$ cat src/rtl/imem_loader_if.sv
// Host byte-stream handshake and instruction-memory write port used by imem_loader.
interface imem_loader_if;
  logic        byte_valid;
  logic [7:0]  byte_data;
  logic        byte_ready;
  logic        wr_en;
  logic [15:0] wr_addr;
  logic [15:0] wr_data;

  modport master (
    output byte_valid, byte_data,
    input  byte_ready, wr_en, wr_addr, wr_data
  );

  modport slave (
    input  byte_valid, byte_data,
    output byte_ready, wr_en, wr_addr, wr_data
  );
endinterface

$ cat src/rtl/imem_loader.sv
// Boot loader: turns a length-prefixed big-endian byte stream into instruction-memory writes.
// Define IMEM_LOADER_CKSUM_EN to require a trailing XOR checksum byte.
module imem_loader #(
  parameter int unsigned DEPTH = 256
) (
  input  logic         clk,
  input  logic         clear_n,
  input  logic         start,
  imem_loader_if.slave bus,
  output logic         cpu_hold,
  output logic         done,
  output logic         err
);

  typedef enum logic [3:0] {
    StIdle,
    StLenHi,
    StLenLo,
    StDataHi,
    StDataLo,
`ifdef IMEM_LOADER_CKSUM_EN
    StCksum,
`endif
    StFinish,
    StDone,
    StErr
  } state_e;

`ifdef IMEM_LOADER_CKSUM_EN
  localparam state_e StTail = StCksum;
`else
  localparam state_e StTail = StFinish;
`endif

  state_e      state, state_d;
  logic [7:0]  hi_byte;
  logic [15:0] len, word_cnt, len_rx;
  logic        xfer, can_start;
`ifdef IMEM_LOADER_CKSUM_EN
  logic [7:0]  cksum;
`endif

  assign xfer      = bus.byte_valid & bus.byte_ready;
  assign len_rx    = {hi_byte, bus.byte_data};
  assign can_start = start & (state inside {StIdle, StDone, StErr});

  always_comb begin
    state_d = state;
    case (state)
      StIdle, StDone, StErr: if (start) state_d = StLenHi;
      StLenHi:  if (xfer) state_d = StLenLo;
      StLenLo: begin
        if (xfer) begin
          // Length is validated here so no write can ever land beyond DEPTH-1.
          if (len_rx == 16'd0)            state_d = StTail;
          else if (32'(len_rx) > DEPTH)   state_d = StErr;
          else                            state_d = StDataHi;
        end
      end
      StDataHi: if (xfer) state_d = StDataLo;
      StDataLo: if (xfer) state_d = (word_cnt + 16'd1 == len) ? StTail : StDataHi;
`ifdef IMEM_LOADER_CKSUM_EN
      StCksum:  if (xfer) state_d = (bus.byte_data == cksum) ? StFinish : StErr;
`endif
      StFinish: state_d = StDone;
      default:  state_d = StIdle;
    endcase
  end

  always_ff @(posedge clk) begin
    if (!clear_n) begin
      state          <= StIdle;
      bus.byte_ready <= 1'b0;
      cpu_hold       <= 1'b1;
      done           <= 1'b0;
      err            <= 1'b0;
      hi_byte        <= 8'd0;
      len            <= 16'd0;
      word_cnt       <= 16'd0;
      bus.wr_en      <= 1'b0;
      bus.wr_addr    <= 16'd0;
      bus.wr_data    <= 16'd0;
`ifdef IMEM_LOADER_CKSUM_EN
      cksum          <= 8'd0;
`endif
    end else begin
      state <= state_d;
      // Status outputs are decoded from the next state so they are flop outputs.
      bus.byte_ready <= state_d inside {StLenHi, StLenLo, StDataHi, StDataLo
`ifdef IMEM_LOADER_CKSUM_EN
                                        , StCksum
`endif
                                        };
      cpu_hold  <= (state_d != StDone);
      done      <= (state_d == StDone);
      err       <= (state_d == StErr);
      bus.wr_en <= 1'b0;

      if (can_start) begin
        word_cnt <= 16'd0;
`ifdef IMEM_LOADER_CKSUM_EN
        cksum    <= 8'd0;
`endif
      end

      if (xfer) begin
        case (state)
          StLenHi, StDataHi: hi_byte <= bus.byte_data;
          StLenLo:           len <= len_rx;
          StDataLo: begin
            bus.wr_en   <= 1'b1;
            bus.wr_addr <= word_cnt;
            bus.wr_data <= {hi_byte, bus.byte_data};
            word_cnt    <= word_cnt + 16'd1;
          end
          default: ;
        endcase
`ifdef IMEM_LOADER_CKSUM_EN
        if (state inside {StLenHi, StLenLo, StDataHi, StDataLo}) cksum <= cksum ^ bus.byte_data;
`endif
      end
    end
  end

endmodule
$ cat src/flat_wrapper.sv
// flat-port wrapper written by rule: the top's interface ports become plain ports
module imem_loader_flat 
#(
  parameter int unsigned DEPTH = 256
)
  (clk, clear_n, start, cpu_hold, done, err, bus_byte_valid, bus_byte_data, bus_byte_ready, bus_wr_en, bus_wr_addr, bus_wr_data);
  imem_loader_if bus_i ();
  input  logic clk;
  input  logic clear_n;
  input  logic start;
  output logic cpu_hold;
  output logic done;
  output logic err;
  input wire logic [$bits(bus_i.byte_valid)-1:0] bus_byte_valid;
  input wire logic [$bits(bus_i.byte_data)-1:0] bus_byte_data;
  output wire logic [$bits(bus_i.byte_ready)-1:0] bus_byte_ready;
  output wire logic [$bits(bus_i.wr_en)-1:0] bus_wr_en;
  output wire logic [$bits(bus_i.wr_addr)-1:0] bus_wr_addr;
  output wire logic [$bits(bus_i.wr_data)-1:0] bus_wr_data;
  assign bus_i.byte_valid = bus_byte_valid;
  assign bus_i.byte_data = bus_byte_data;
  assign bus_byte_ready = bus_i.byte_ready;
  assign bus_wr_en = bus_i.wr_en;
  assign bus_wr_addr = bus_i.wr_addr;
  assign bus_wr_data = bus_i.wr_data;
  imem_loader #(.DEPTH(DEPTH)) u_core (.clk(clk), .clear_n(clear_n), .start(start), .bus(bus_i), .cpu_hold(cpu_hold), .done(done), .err(err));
endmodule
$ cat config.mk
export PLATFORM = asap7
export DESIGN_NAME = imem_loader_flat
export DESIGN_NICKNAME = d
export VERILOG_FILES = /design/src/rtl/imem_loader_if.sv /design/src/rtl/imem_loader.sv /design/src/flat_wrapper.sv
export SDC_FILE = /design/constraint.sdc
export NUM_CORES = 1
export LEC_CHECK = 0
export BUFFER_PORTS_ARGS = -buffer_cell BUFx2_ASAP7_75t_R
export CAP_MARGIN = 20
export CORE_MARGIN = 1.5
export CORE_UTILIZATION = 52
export CORNER = TC
export DETAILED_ROUTE_END_ITERATION = 6
export PLACE_DENSITY = 0.84
export SLEW_MARGIN = 20
export SYNTH_ARGS = -nofsm -noshare
export SYNTH_HDL_FRONTEND = slang
export SYNTH_SLANG_ARGS = --single-unit
$ cat constraint.sdc
# times in ps, capacitances in fF
create_clock -name clk -period 620 [get_ports clk]
set_input_delay 93 -clock clk [delete_from_list [all_inputs] [get_ports clk]]
set_output_delay 93 -clock clk [all_outputs]
set_load 1 [all_outputs]
# Word level (Yosys, flattened, before mapping)
# Cells that the tools add are included.
[op_classes]
add_sub_neg = 1
magnitude_cmp = 1
eq_ne = 15
n_mux = 13
bitwise = 2
n_reduce_logical = 10
[ops]
columns = ["operator", "n"]
rows = [
  ["$mux 16", 3],
  ["$eq 4x3->1 const B", 7],
  ["$mux 4", 6],
  ["$pmux 4 s6", 1],
  ["$add 16x1->16 const B", 1],
  ["$eq 16x16->1", 1],
  ["$eq 4x2->1 const B", 4],
  ["$gt 16x9->1 const B", 1],
  ["$logic_not 16->1", 1],
  ["$eq 4x1->1 const B", 2],
  ["$reduce_and 2->1", 4],
  ["$mux 3", 2],
  ["$logic_not 4->1", 1],
  ["$ne 4x3->1 const B", 1],
  ["$reduce_bool 4->1", 1],
  ["$reduce_bool 3->1", 1],
  ["$reduce_or 3->1", 1],
  ["$and 1x1->1", 2],
  ["$reduce_or 2->1", 1],
  ["$mux 1", 1],
]
[totals]
register_bits = 81

# Depth between registers and ports, before layout
# Gate-level depths: netlist of run 1.
[depth]
ltp_word = 7
ltp_mapped = 10
mapped_depth_nobuf = 8

# Worst setup path before layout of run 1
# OpenSTA, ideal clock, no wires.
[synth_path]
path_type = "register to register"
start = "register u_core.word_cnt[3]"
end = "register u_core.done"
setup_time_ps = 20.1
t_arrival_ps = 341.3
t_required_ps = 599.9
setup_slack_ps = 258.6
path_stages_with_launch = 10
path_buffers = 1
period_less_slack_ps = 361.4
cell_sequence = "DFFHQNx1 OR4x1 BUFx3 OR3x1 AO32x1 OA211x2 AND5x1 OA211x2 NOR2x2 AND3x2"
[synth_between]
elab_chain_cells = 6
[synth_rtl]
columns = ["element", "line", "text"]
rows = [
  ["start: declaration", "imem_loader.sv:37", "logic [15:0] len, word_cnt, len_rx;"],
  ["start signal: assignment", "imem_loader.sv:114", "word_cnt <= word_cnt + 16'd1;"],
  ["$add 16x1->16", "imem_loader.sv:61", "StDataLo: if (xfer) state_d = (word_cnt + 16'd1 == len) ? StTail : StDataHi;"],
  ["$eq 16x16->1", "imem_loader.sv:61", ""],
  ["$mux 3", "imem_loader.sv:61", ""],
  ["$mux 4", "imem_loader.sv:61", ""],
  ["$pmux 4 s6", "imem_loader.sv:49", "case (state)"],
  ["$eq 4x3->1", "imem_loader.sv:95", "done <= (state_d == StDone);"],
  ["end signal: assignment", "imem_loader.sv:95", ""],
  ["end: declaration", "imem_loader.sv:11", "output logic done,"],
]
# Every way passes these cells.
# A chain may end at the register's enable or synchronous reset.

# Final worst setup path of run 1
[layout_path]
start = "register u_core.state[2]"
end = "register u_core.word_cnt[7]"
[layout_between]
elab_chain_cells = 6
[layout_rtl]
columns = ["element", "line", "text"]
rows = [
  ["start: declaration", "imem_loader.sv:35", "state_e state, state_d;"],
  ["start signal: assignment", "imem_loader.sv:72", "state <= StIdle;"],
  ["start signal: assignment", "imem_loader.sv:87", "state <= state_d;"],
  ["$eq 4x3->1 or $logic_not 4->1 (tied branches)", "imem_loader.sv:45", "assign can_start = start & (state inside {StIdle, StDone, StErr});"],
  ["$reduce_bool 3->1", "imem_loader.sv:45", ""],
  ["$and 1x1->1", "imem_loader.sv:45", ""],
  ["$mux 16", "imem_loader.sv:99", "if (can_start) begin"],
  ["$mux 16", "imem_loader.sv:107", "case (state)"],
  ["$mux 16 *", "imem_loader.sv:106", "if (xfer) begin"],
]
# Every way passes the cells marked *; elsewhere a longest branch is shown, timed or not.

==> key figures, run 1 <==
Outcome
  – Status: complete, no violations

Worst setup path
  – Max incr delay on CP: 139 ps
  – Slowest cell on crit path: NAND2x1
  – Critical Path RT: 679 ps
  – CP top delay family: simple AND/OR/NAND/NOR gates
  – Crit Path Max Fanout: 33
  – Worst Setup Start Kind: flip-flop
  – Worst path bufs/invs: 1
  – CP Capture Type: flip-flop
  – Crit path cell chain: INVx1 -> AND3x1 -> NAND2x1 -> OA21x2 -> NOR2x1 -> OA21x2
  – Most frequent CP cell: OA21x2
  – Kind of critical path: flip-flop to flip-flop
  – Crit path arrival time: 491 ps

Synthesis
  – Synth area leaders: DFFHQNx1 39%, OA211x2 12%, AO21x1 7.0%
  – Async S/R FF share, synth: 0
  – Cell taking the most area after synthesis: DFFHQNx1
  – Main flop type after synthesis: DFFHQNx1
  – Synth Register Bits: 80
  – Yosys cell types: 35
  – Synthesized cell area: 60.2 sq um
  – Syn nets: 488
  – Synth top area share: 0.388
  – Seq/Total Area, Yosys: 0.388
  – Synth warn: 1
  – Syn avg cell area: 0.126 sq um
  – Post-synthesis cell count: 476

Cells and area
  – Final Non-Filler Cells: 581
  – Nets: 513
  – Most common cell after layout, fill and taps aside: DFFHQNx1
  – Ant diodes: 0
  – Commonest cells after routing, fill and taps aside: 80 x DFFHQNx1, 67 x INVx1, 63 x OA211x2, 50 x BUFx2, 48 x AO21x1
  – Synthesis-to-finish area growth: 7.46%
  – Share of layout cells above drive strength 1: 0.362
  – Final instance area: 64.6 sq um

Drt
  – DR pass1 iterations: 3
  – Drt wl/cell: 2.00 microns
  – DRT antenna net count: 0
  – Routed wire length: 1160 microns
  – DR vias/cell: 7.43
  – Vias after detailed routing: 4318
  – DRT iter0 DRCs: 168
  – # DRC: 0

Placement
  – # port buffers: 48
  – Routability Congestion: 0.549
  – Placed insts: 568
  – Placement-stage cell area: 63.2 sq um
  – Detail Placement HPWL: 809 microns

Clock tree
  – CTS tree: built
  – CTS max path bufs: 2
  – Clock root cell: BUFx4
  – Post-cts repair resize count: 0
  – Clk pin slew, worst setup/hold paths: 23 ps
  – H-tree levels: 3
  – Post-CTS Setup Bufs: 0
  – Clock latency on the worst-skew pair: 63 ps
  – Sink Count: 80
  – TritonCTS Buffers: 9
  – CTS Hold Bufs: 0

Power and ir drop
  – Power Internal: 0.205 mW
  – Total power: 0.267 mW
  – Sw Pwr: 0.0619 mW
  – Worst VDD drop: 1.46 mV
  – Seq pwr share: 0.582
  – Gate power share: 0.080
  – Net Sw Frac: 0.232
  – Clk network pwr share: 0.339
  – Cell Pwr Density: 4140 nW/um^2
  – Leak pwr: 64.4 nW

Global route
  – Vias in the first global route: 3864
  – Largest net degree at the start of global routing: 68
  – Gr usage total: 0.0736
  – Overflow after GRT: 0
  – First-pass GRT wire length: 1860 microns

Min path
  – Worst min path class: flip-flop to flip-flop

Floorplanning
  – Die W: 13.8 microns
  – Die Ht: 13.8 microns
  – IO Pins: 49
  – Core Box Area: 113 sq um
  – Initial core utilization: 0.534
  – Die area: 189 sq um
  – Rows: 39

STA
  – Max Clk Rate: 2320 MHz
  – Fin. max-slew vios: 0
  – Final setup violation count: 0
  – Setup Skew: 3.32 ps
  – Slew at the pin closest to its max-slew limit: 230 ps
  – Setup_tns: 0 ps
  – RSZ-0062 raised after global routing: false
  – Fin crit share: 0.696
  – Final min period: 432 ps
  – Max transition margin: 0.282
  – Final hold vios: 0

Run
  – Max Cap Violations: 0
cells in the mapped netlist, drive strengths merged, types with 3 or more instances:
cell	n
DFFHQN	80
INV	67
OA211	63
AO21	49
NAND2	37
BUF	36
NOR2	17
OR3	17
AND2	16
OA21	14
AND3	13
XNOR2	13
OR4	8
AO32	7
AND4	6
AOI21	6
OR2	5
NOR3	4
NAND3	3
OAI21	3
sequential cells by signal, indices dropped and copies added, names as in the netlist, 3 cells and up:
signal,count
u_core.bus.wr_data,16
u_core.hi_byte,8
u_core.state,3
u_core.word_cnt,16
u_core.len,16
u_core.bus.wr_addr,16
stage by stage:
step,hold WS [ps],util,setup WS [ps]
final,65.2,0.574,188
after global routing,61.4,0.574,173
after CTS,64.6,0.574,198
after detailed placement,65.7,0.561,200
after global placement,64.9,0.561,208
after floorplan,60.8,-,259
worst register-to-register path, stage by stage, from the launching register on:
cell and delay [ps]:
DFFHQNx1 76, INVx1 36, AND3x1 71, NAND2x1 146, OA21x2 62, NOR2x1 11
OA21x2 26
cell families (layout without fill, tap and decap cells):
| group | Yosys count | after routing | share of synthesized area |
|---|---|---|---|
| compound gates | 149 | 149 | 0.271 |
| simple gates | 129 | 129 | 0.203 |
| buf+inv | 103 | 130 | 0.0974 |
| flops | 80 | 80 | 0.388 |
| xor+xnor | 15 | 15 | 0.0402 |
worst paths after layout:
path	start	to	slack [ps]	cells after the start
min	u_core.word_cnt[15]	u_core.bus.wr_addr[15]	65	1
max	u_core.state[2]	u_core.word_cnt[7]	188	6
min reg2reg	u_core.word_cnt[15]	u_core.bus.wr_addr[15]	65	1
max reg2reg	u_core.state[2]	u_core.word_cnt[7]	188	6
cell type report:
cell class                 count  area [sq um]
fill                         584          47.9
multi-input combinational    293          31.0
sequential                    80          23.3
timing repair buffer          50          3.67
inverter                      67          2.93
tap                           78          2.27
clock buffer                  13          1.47
power groups by stage:
stage / sequential [mW] / clock (mW) / combinational [mW]
finish: 0.156 / 0.0905 / 0.0213
global route: 0.156 / 0.0956 / 0.0224
CTS: 0.156 / 0.0908 / 0.0212
detailed placement: 0.162 / 0 / 0.0211
global placement: 0.162 / 0 / 0.0209
floorplan: 0.162 / 0 / 0.0183
routing by layer:
metal / global-route usage / vias up / wire length (microns)
M6: 0 / 0 / 0
M4: 0.0248 / 39 / 125
M5: 0.0270 / 0 / 39
M7: 0 / - / 0
M3: 0.135 / 288 / 532
M1: - / 1684 / -
M2: 0.174 / 2307 / 465
No activity file was read; power rests on OpenSTA's default activity.
==> run 2: changes to the inputs <==
==> constraint.sdc (replaced) <==
# times in ps, capacitances in fF
create_clock -name clk -period 415 [get_ports clk]
set_input_delay 62.25 -clock clk [delete_from_list [all_inputs] [get_ports clk]]
set_output_delay 62.25 -clock clk [all_outputs]
set_load 1 [all_outputs]
==> run 2 against run 1 <==
  * Register-to-register slack got worse by 160 ps
  * Clock power grew 76%
  * Flip-flop and latch count unchanged
  * Wire length is 0.69% higher
  * Critical endpoint is now u_core.done
==> key figures, run 2 (synthesis gave the netlist of run 1 again) <==
Clock tree
  – Sink Count: 80 (unchanged)
  – Clock root cell: BUFx4
  – Post-cts repair resize count: 0 (unchanged)
  – CTS Hold Bufs: 0 (unchanged)
  – CTS max path bufs: 2 (unchanged)
  – Clk pin slew, worst setup/hold paths: 24 ps (+2 ps)
  – Clock latency on the worst-skew pair: 63 ps (about the same)
  – CTS tree: built
  – Post-CTS Setup Bufs: 0 (unchanged)
  – H-tree levels: 3 (unchanged)
  – TritonCTS Buffers: 9 (unchanged)

Run
  – Max Cap Violations: 0 (unchanged)

Drt
  – DR vias/cell: 7.35 (-1.0%)
  – DRT iter0 DRCs: 174 (+3.6%)
  – DR pass1 iterations: 3 (unchanged)
  – # DRC: 0 (unchanged)
  – Drt wl/cell: 1.97 microns (-1.7%)
  – Vias after detailed routing: 4376 (+1.3%)
  – DRT antenna net count: 0 (unchanged)
  – Routed wire length: 1170 microns (+0.69%)

Worst setup path
  – Crit path arrival time: 438 ps (-53 ps)
  – Max incr delay on CP: 75 ps (-63 ps)
  – Crit Path Max Fanout: 8 (-76%)
  – RR Startpoint: u_core.word_cnt[0]
  – Kind of critical path: flip-flop to flip-flop
  – Reg2Reg Setup Slack: 29 ps (-159 ps)
  – Stages on worst setup path: 8 (+2)
  – Crit path cell chain: OR4x1 -> OR3x1 -> XNOR2x1 -> OA211x2 -> AND5x1 -> OA211x2 -> NOR2x2 -> AND3x2
  – Cells on worst reg2reg path: 8 (+2)
  – RR Endpoint: u_core.done
  – Critical Path RT: 467 ps (-212 ps)
  – Most frequent CP cell: OA211x2
  – Worst Setup Start Kind: flip-flop
  – Slowest cell on crit path: DFFHQNx1
  – CP Capture Type: flip-flop
  – CP top delay family: simple AND/OR/NAND/NOR gates
  – Worst path bufs/invs: 0 (-1)

STA
  – Hold slack: 34.1 ps (-31.1 ps)
  – Max Clk Rate: 2590 MHz (+12%)
  – Slew at the pin closest to its max-slew limit: 147 ps (-82.8 ps)
  – Final WS setup: 28.7 ps (-159 ps)
  – Final min period: 386 ps (-45.6 ps)
  – Final hold vios: 0 (unchanged)
  – Setup Skew: 4.14 ps (+0.820 ps)
  – Setup_tns: 0 ps (unchanged)
  – Fin crit share: 0.931 (+0.234)
  – RSZ-0062 raised after global routing: false
  – Max transition margin: 0.541 (+0.259)
  – Final setup violation count: 0 (unchanged)
  – Fin. max-slew vios: 0 (unchanged)

Floorplanning
  – Die Ht: 13.8 microns (unchanged)
  – Die area: 189 sq um (unchanged)
  – IO Pins: 49 (unchanged)
  – Rows: 39 (unchanged)
  – Initial core utilization: 0.534 (unchanged)
  – Core Box Area: 113 sq um (unchanged)
  – Die W: 13.8 microns (unchanged)

Placement
  – # port buffers: 48 (unchanged)
  – Detail Placement HPWL: 858 microns (+6.0%)
  – Routability Congestion: 0.580 (+5.6%)
  – Placed insts: 580 (+2.1%)
  – Place WS: 33.0 ps (-167 ps)
  – Placement-stage cell area: 64.2 sq um (+1.7%)

Global route
  – Largest net degree at the start of global routing: 45 (-34%)
  – First-pass GRT wire length: 1900 microns (+2.2%)
  – Vias in the first global route: 3896 (+0.83%)
  – Overflow after GRT: 0 (unchanged)
  – Gr usage total: 0.0750 (+0.00140)

Min path
  – Worst Hold End: u_core.bus.wr_data[4]
  – Hold Crit Depth: 2 (+1)
  – Hold Crit Start: bus_byte_data[4]
  – Worst min path class: input pin to flip-flop

Outcome
  – Status: complete, no violations

Cells and area
  – Ant diodes: 0 (unchanged)
  – Layout filler cell count: 579 (-0.86%)
  – Final instance area: 66.1 sq um (+2.3%)
  – Storage cell area: 23.3 sq um (unchanged)
  – Commonest cells after routing, fill and taps aside: 80 x DFFHQNx1, 67 x INVx1, 63 x OA211x2, 50 x BUFx2, 48 x AO21x1
  – Share of layout cells above drive strength 1: 0.379 (+0.0173)
  – Util after Layout: 0.587 (+0.0131)
  – Synthesis-to-finish area growth: 9.91%
  – Most common cell after layout, fill and taps aside: DFFHQNx1
  – Final Non-Filler Cells: 595 (+2.4%)
  – Nets: 525 (+2.3%)
  – Area of the multi-input gates: 31.0 sq um (unchanged)

Power and ir drop
  – Leak pwr: 67.4 nW (+4.6%)
  – Worst VDD drop: 3.31 mV (+130%)
  – Total power: 0.424 mW (+59%)
  – Cell Pwr Density: 6410 nW/um^2 (+55%)
==> run 2: power breakdown <==
part           switching (mW)  leakage (nW)  internal, mW
logic                  0.0191          47.4        0.0131
registers             0.00221          17.5         0.230
clock network          0.0763          2.45        0.0830
total                  0.0976          67.4         0.326
==> run 2: routing by layer <==
metal / vias to the layer above / global-route usage / wire, microns
M1: 1711 / - / -
M2: 2324 / 0.185 / 493
M3: 304 / 0.138 / 528
M4: 37 / 0.0207 / 116
M5: 0 / 0.0236 / 32
M6: 0 / 0 / 0
M7: - / 0 / 0
==> run 2: how the worst max path moves through the flow <==
stage                  startpoint          end  slack [ps]
3_3_place_gp   u_core.word_cnt[0]  u_core.done          37
2_1_floorplan  u_core.word_cnt[3]  u_core.done          54
6_report       u_core.word_cnt[0]  u_core.done          29
4_1_cts        u_core.word_cnt[0]  u_core.done          34
5_1_grt        u_core.word_cnt[0]  u_core.done          22
3_5_place_dp   u_core.word_cnt[0]  u_core.done          33
==> run 2: final cells by class <==
type                       instances  share of cell area
clock inverter                     1             0.00110
clock buffer                      14              0.0276
tap                               78              0.0344
timing repair buffer              62              0.0714
multi-input combinational        293               0.468
inverter                          67              0.0443
sequential                        80               0.353
==> run 3: changes to the inputs <==
--- a/config.mk
+++ b/config.mk
@@ -5,8 +5,7 @@
 export SDC_FILE = /design/constraint.sdc
 export NUM_CORES = 1
 export LEC_CHECK = 0
-export BUFFER_PORTS_ARGS = -buffer_cell BUFx2_ASAP7_75t_R
-export CAP_MARGIN = 20
+export BUFFER_PORTS_ARGS = -buffer_cell BUFx4_ASAP7_75t_R
 export CORE_MARGIN = 1.5
 export CORE_UTILIZATION = 52
 export CORNER = TC
==> run 3 against run 2 <==
  * Via count decreased by 0.46%
  * Clock power up 8%
  * Clock skew rose by 0.26 ps
  * Core utilization increased by 1.3 points
  * Sequential power is essentially flat
  * Die area unchanged
  * Sequential share of layout area shrank 0.78 points
  * Worst setup slack lost 0.70 ps
  * Critical path type unchanged
==> key figures, run 3 (synthesis gave the netlist of run 1 again) <==
Floorplanning
  – Die W: 13.8 microns (unchanged)
  – IO Pins: 49 (unchanged)
  – Die Ht: 13.8 microns (unchanged)
  – Rows: 39 (unchanged)
  – Core Box Area: 113 sq um (unchanged)
  – Initial core utilization: 0.534 (unchanged)
  – Die area: 189 sq um (unchanged)

STA
  – Slew at the pin closest to its max-slew limit: 148 ps (+1.26 ps)
  – Hold slack: 38.2 ps (+4.16 ps)
  – RSZ-0062 raised after global routing: false
  – Fin. max-slew vios: 0 (unchanged)
  – Max Clk Rate: 2580 MHz (-0.18%)
  – Max transition margin: 0.537 (-0.00393)
  – Fin crit share: 0.932 (+0.00169)
  – Final min period: 387 ps (+0.701 ps)
  – Setup Skew: 4.41 ps (+0.265 ps)
  – Final setup violation count: 0 (unchanged)
  – Setup_tns: 0 ps (unchanged)
  – Final hold vios: 0 (unchanged)

Clock tree
  – Sink Count: 80 (unchanged)
  – CTS max path bufs: 2 (unchanged)
  – CTS tree: built
  – H-tree levels: 3 (unchanged)
  – Clock latency on the worst-skew pair: 64 ps (about the same)
  – TritonCTS Buffers: 9 (unchanged)
  – Clock root cell: BUFx4
  – Clk pin slew, worst setup/hold paths: 25 ps (about the same)
  – CTS Hold Bufs: 0 (unchanged)
  – Post-cts repair resize count: 0 (unchanged)
  – Post-CTS Setup Bufs: 0 (unchanged)

Global route
  – Largest net degree at the start of global routing: 68 (+51%)
  – Vias in the first global route: 3843 (-1.4%)
  – Overflow after GRT: 0 (unchanged)
  – First-pass GRT wire length: 1910 microns (+0.42%)
  – Gr usage total: 0.0760 (+0.00103)

Min path
  – Hold Crit Start: bus_byte_data[6]
  – Worst min path class: input pin to flip-flop
  – Worst Hold End: u_core.bus.wr_data[6]
  – Hold Crit Depth: 2 (unchanged)

Worst setup path
  – Reg2Reg Setup Slack: 28 ps (about the same)
  – Worst Setup Start Kind: flip-flop
  – Kind of critical path: flip-flop to flip-flop
  – Crit path arrival time: 438 ps (about the same)
  – CP Capture Type: flip-flop
  – RR Endpoint: u_core.err
  – Critical Path RT: 466 ps (about the same)
  – RR Startpoint: u_core.word_cnt[1]
  – Crit Path Max Fanout: 8 (unchanged)
  – Cells on worst reg2reg path: 8 (unchanged)

Drt
  – # DRC: 0 (unchanged)
  – WL M4: 133 microns (+15%)
  – DR pass1 iterations: 4 (+1)
  – Vias after detailed routing: 4356 (-0.46%)
  – Routed wire length: 1200 microns (+2.2%)
  – M2 Routed Length: 473 microns (-4.1%)
  – DRT antenna net count: 0 (unchanged)
  – DR vias/cell: 7.33 (-0.29%)
  – Drt wl/cell: 2.01 microns (+2.4%)
  – Wire length on M3: 569 microns (+7.8%)
  – DRT iter0 DRCs: 168 (-3.4%)

Power and ir drop
  – Gate power share: 0.076 (about the same)
  – Seq pwr share: 0.530 (-0.018)
  – Total power: 0.438 mW (+3.4%)
  – Clk network pwr share: 0.394 (+0.018)
  – Cell Pwr Density: 6480 nW/um^2 (+1.1%)
  – Net Sw Frac: 0.227 (-0.00278)
  – Power Internal: 0.339 mW (+3.7%)
  – Sw Pwr: 0.0997 mW (+2.1%)
  – Worst VDD drop: 4.21 mV (+27%)
  – Leak pwr: 71.8 nW (+6.5%)

Run
  – Max Cap Violations: 0 (unchanged)

Cells and area
  – Commonest cells after routing, fill and taps aside: 80 x DFFHQNx1, 67 x INVx1, 63 x OA211x2, 57 x BUFx4, 48 x AO21x1
  – Nets: 524 (-0.19%)
  – Share of layout cells above drive strength 1: 0.378 (-0.00120)
  – Layout filler cell count: 600 (+3.6%)
  – Synthesis-to-finish area growth: 12.4%
  – Ant diodes: 0 (unchanged)
  – Most common cell after layout, fill and taps aside: DFFHQNx1

Placement
  – Routability Congestion: 0.563 (-2.9%)
  – Detail Placement HPWL: 859 microns (+0.14%)
  – # port buffers: 48 (unchanged)

Outcome
  – Status: complete, no violations
==> run 3: stage by stage <==
stage / util / area, sq um / worst slack [ps] / cells
detailed placement: 0.582 / 65.5 / 31.2 / 579
floorplan: - / 60.2 / 53.6 / 476
CTS: 0.600 / 67.6 / 30.5 / 594
finish: 0.600 / 67.6 / 28.0 / 594
global route: 0.600 / 67.6 / 19.3 / 594
global placement: 0.582 / 65.5 / 36.7 / 579
==> run 3: area by class of cell <==
type | count | area [sq um] | area share
multi-input combinational | 293 | 31.0 | 0.458
sequential | 80 | 23.3 | 0.345
timing repair buffer | 61 | 6.04 | 0.0893
inverter | 67 | 2.93 | 0.0433
tap | 78 | 2.27 | 0.0336
clock buffer | 15 | 2.07 | 0.0306
==> run 3: how the worst max path moves through the flow <==
stage	to	cells past startpoint	startpoint
2_1_floorplan	u_core.done	9	u_core.word_cnt[3]
3_3_place_gp	u_core.err	8	u_core.word_cnt[0]
6_report	u_core.err	8	u_core.word_cnt[1]
3_5_place_dp	u_core.err	8	u_core.word_cnt[0]
5_1_grt	u_core.err	8	u_core.word_cnt[1]
4_1_cts	u_core.err	8	u_core.word_cnt[1]
==> run 3: power groups by stage <==
stage,clock (mW),sequential [mW],combinational (mW)
detailed placement,0,0.242,0.0332
floorplan,0,0.242,0.0273
global placement,0,0.242,0.0328
CTS,0.171,0.232,0.0333
global route,0.179,0.232,0.0350
finish,0.172,0.232,0.0335
==> run 3: critical path, stage by stage, from the launching register on <==
cell and delay, ps:
DFFHQNx1 75, OR4x1 71, OR3x1 46, AO32x1 33, OA211x2 31, AND5x1 29, OA211x2 40, NOR2x2 17
AND3x2 31
==> run 3: layer usage <==
layer	vias to the layer above	share of wire	global-route usage
M4	27	0.11	0.0269
M3	279	0.48	0.143
M5	0	0.016	0.0173
M7	-	0	0
M1	1708	-	-
M2	2342	0.40	0.184
M6	0	0	0
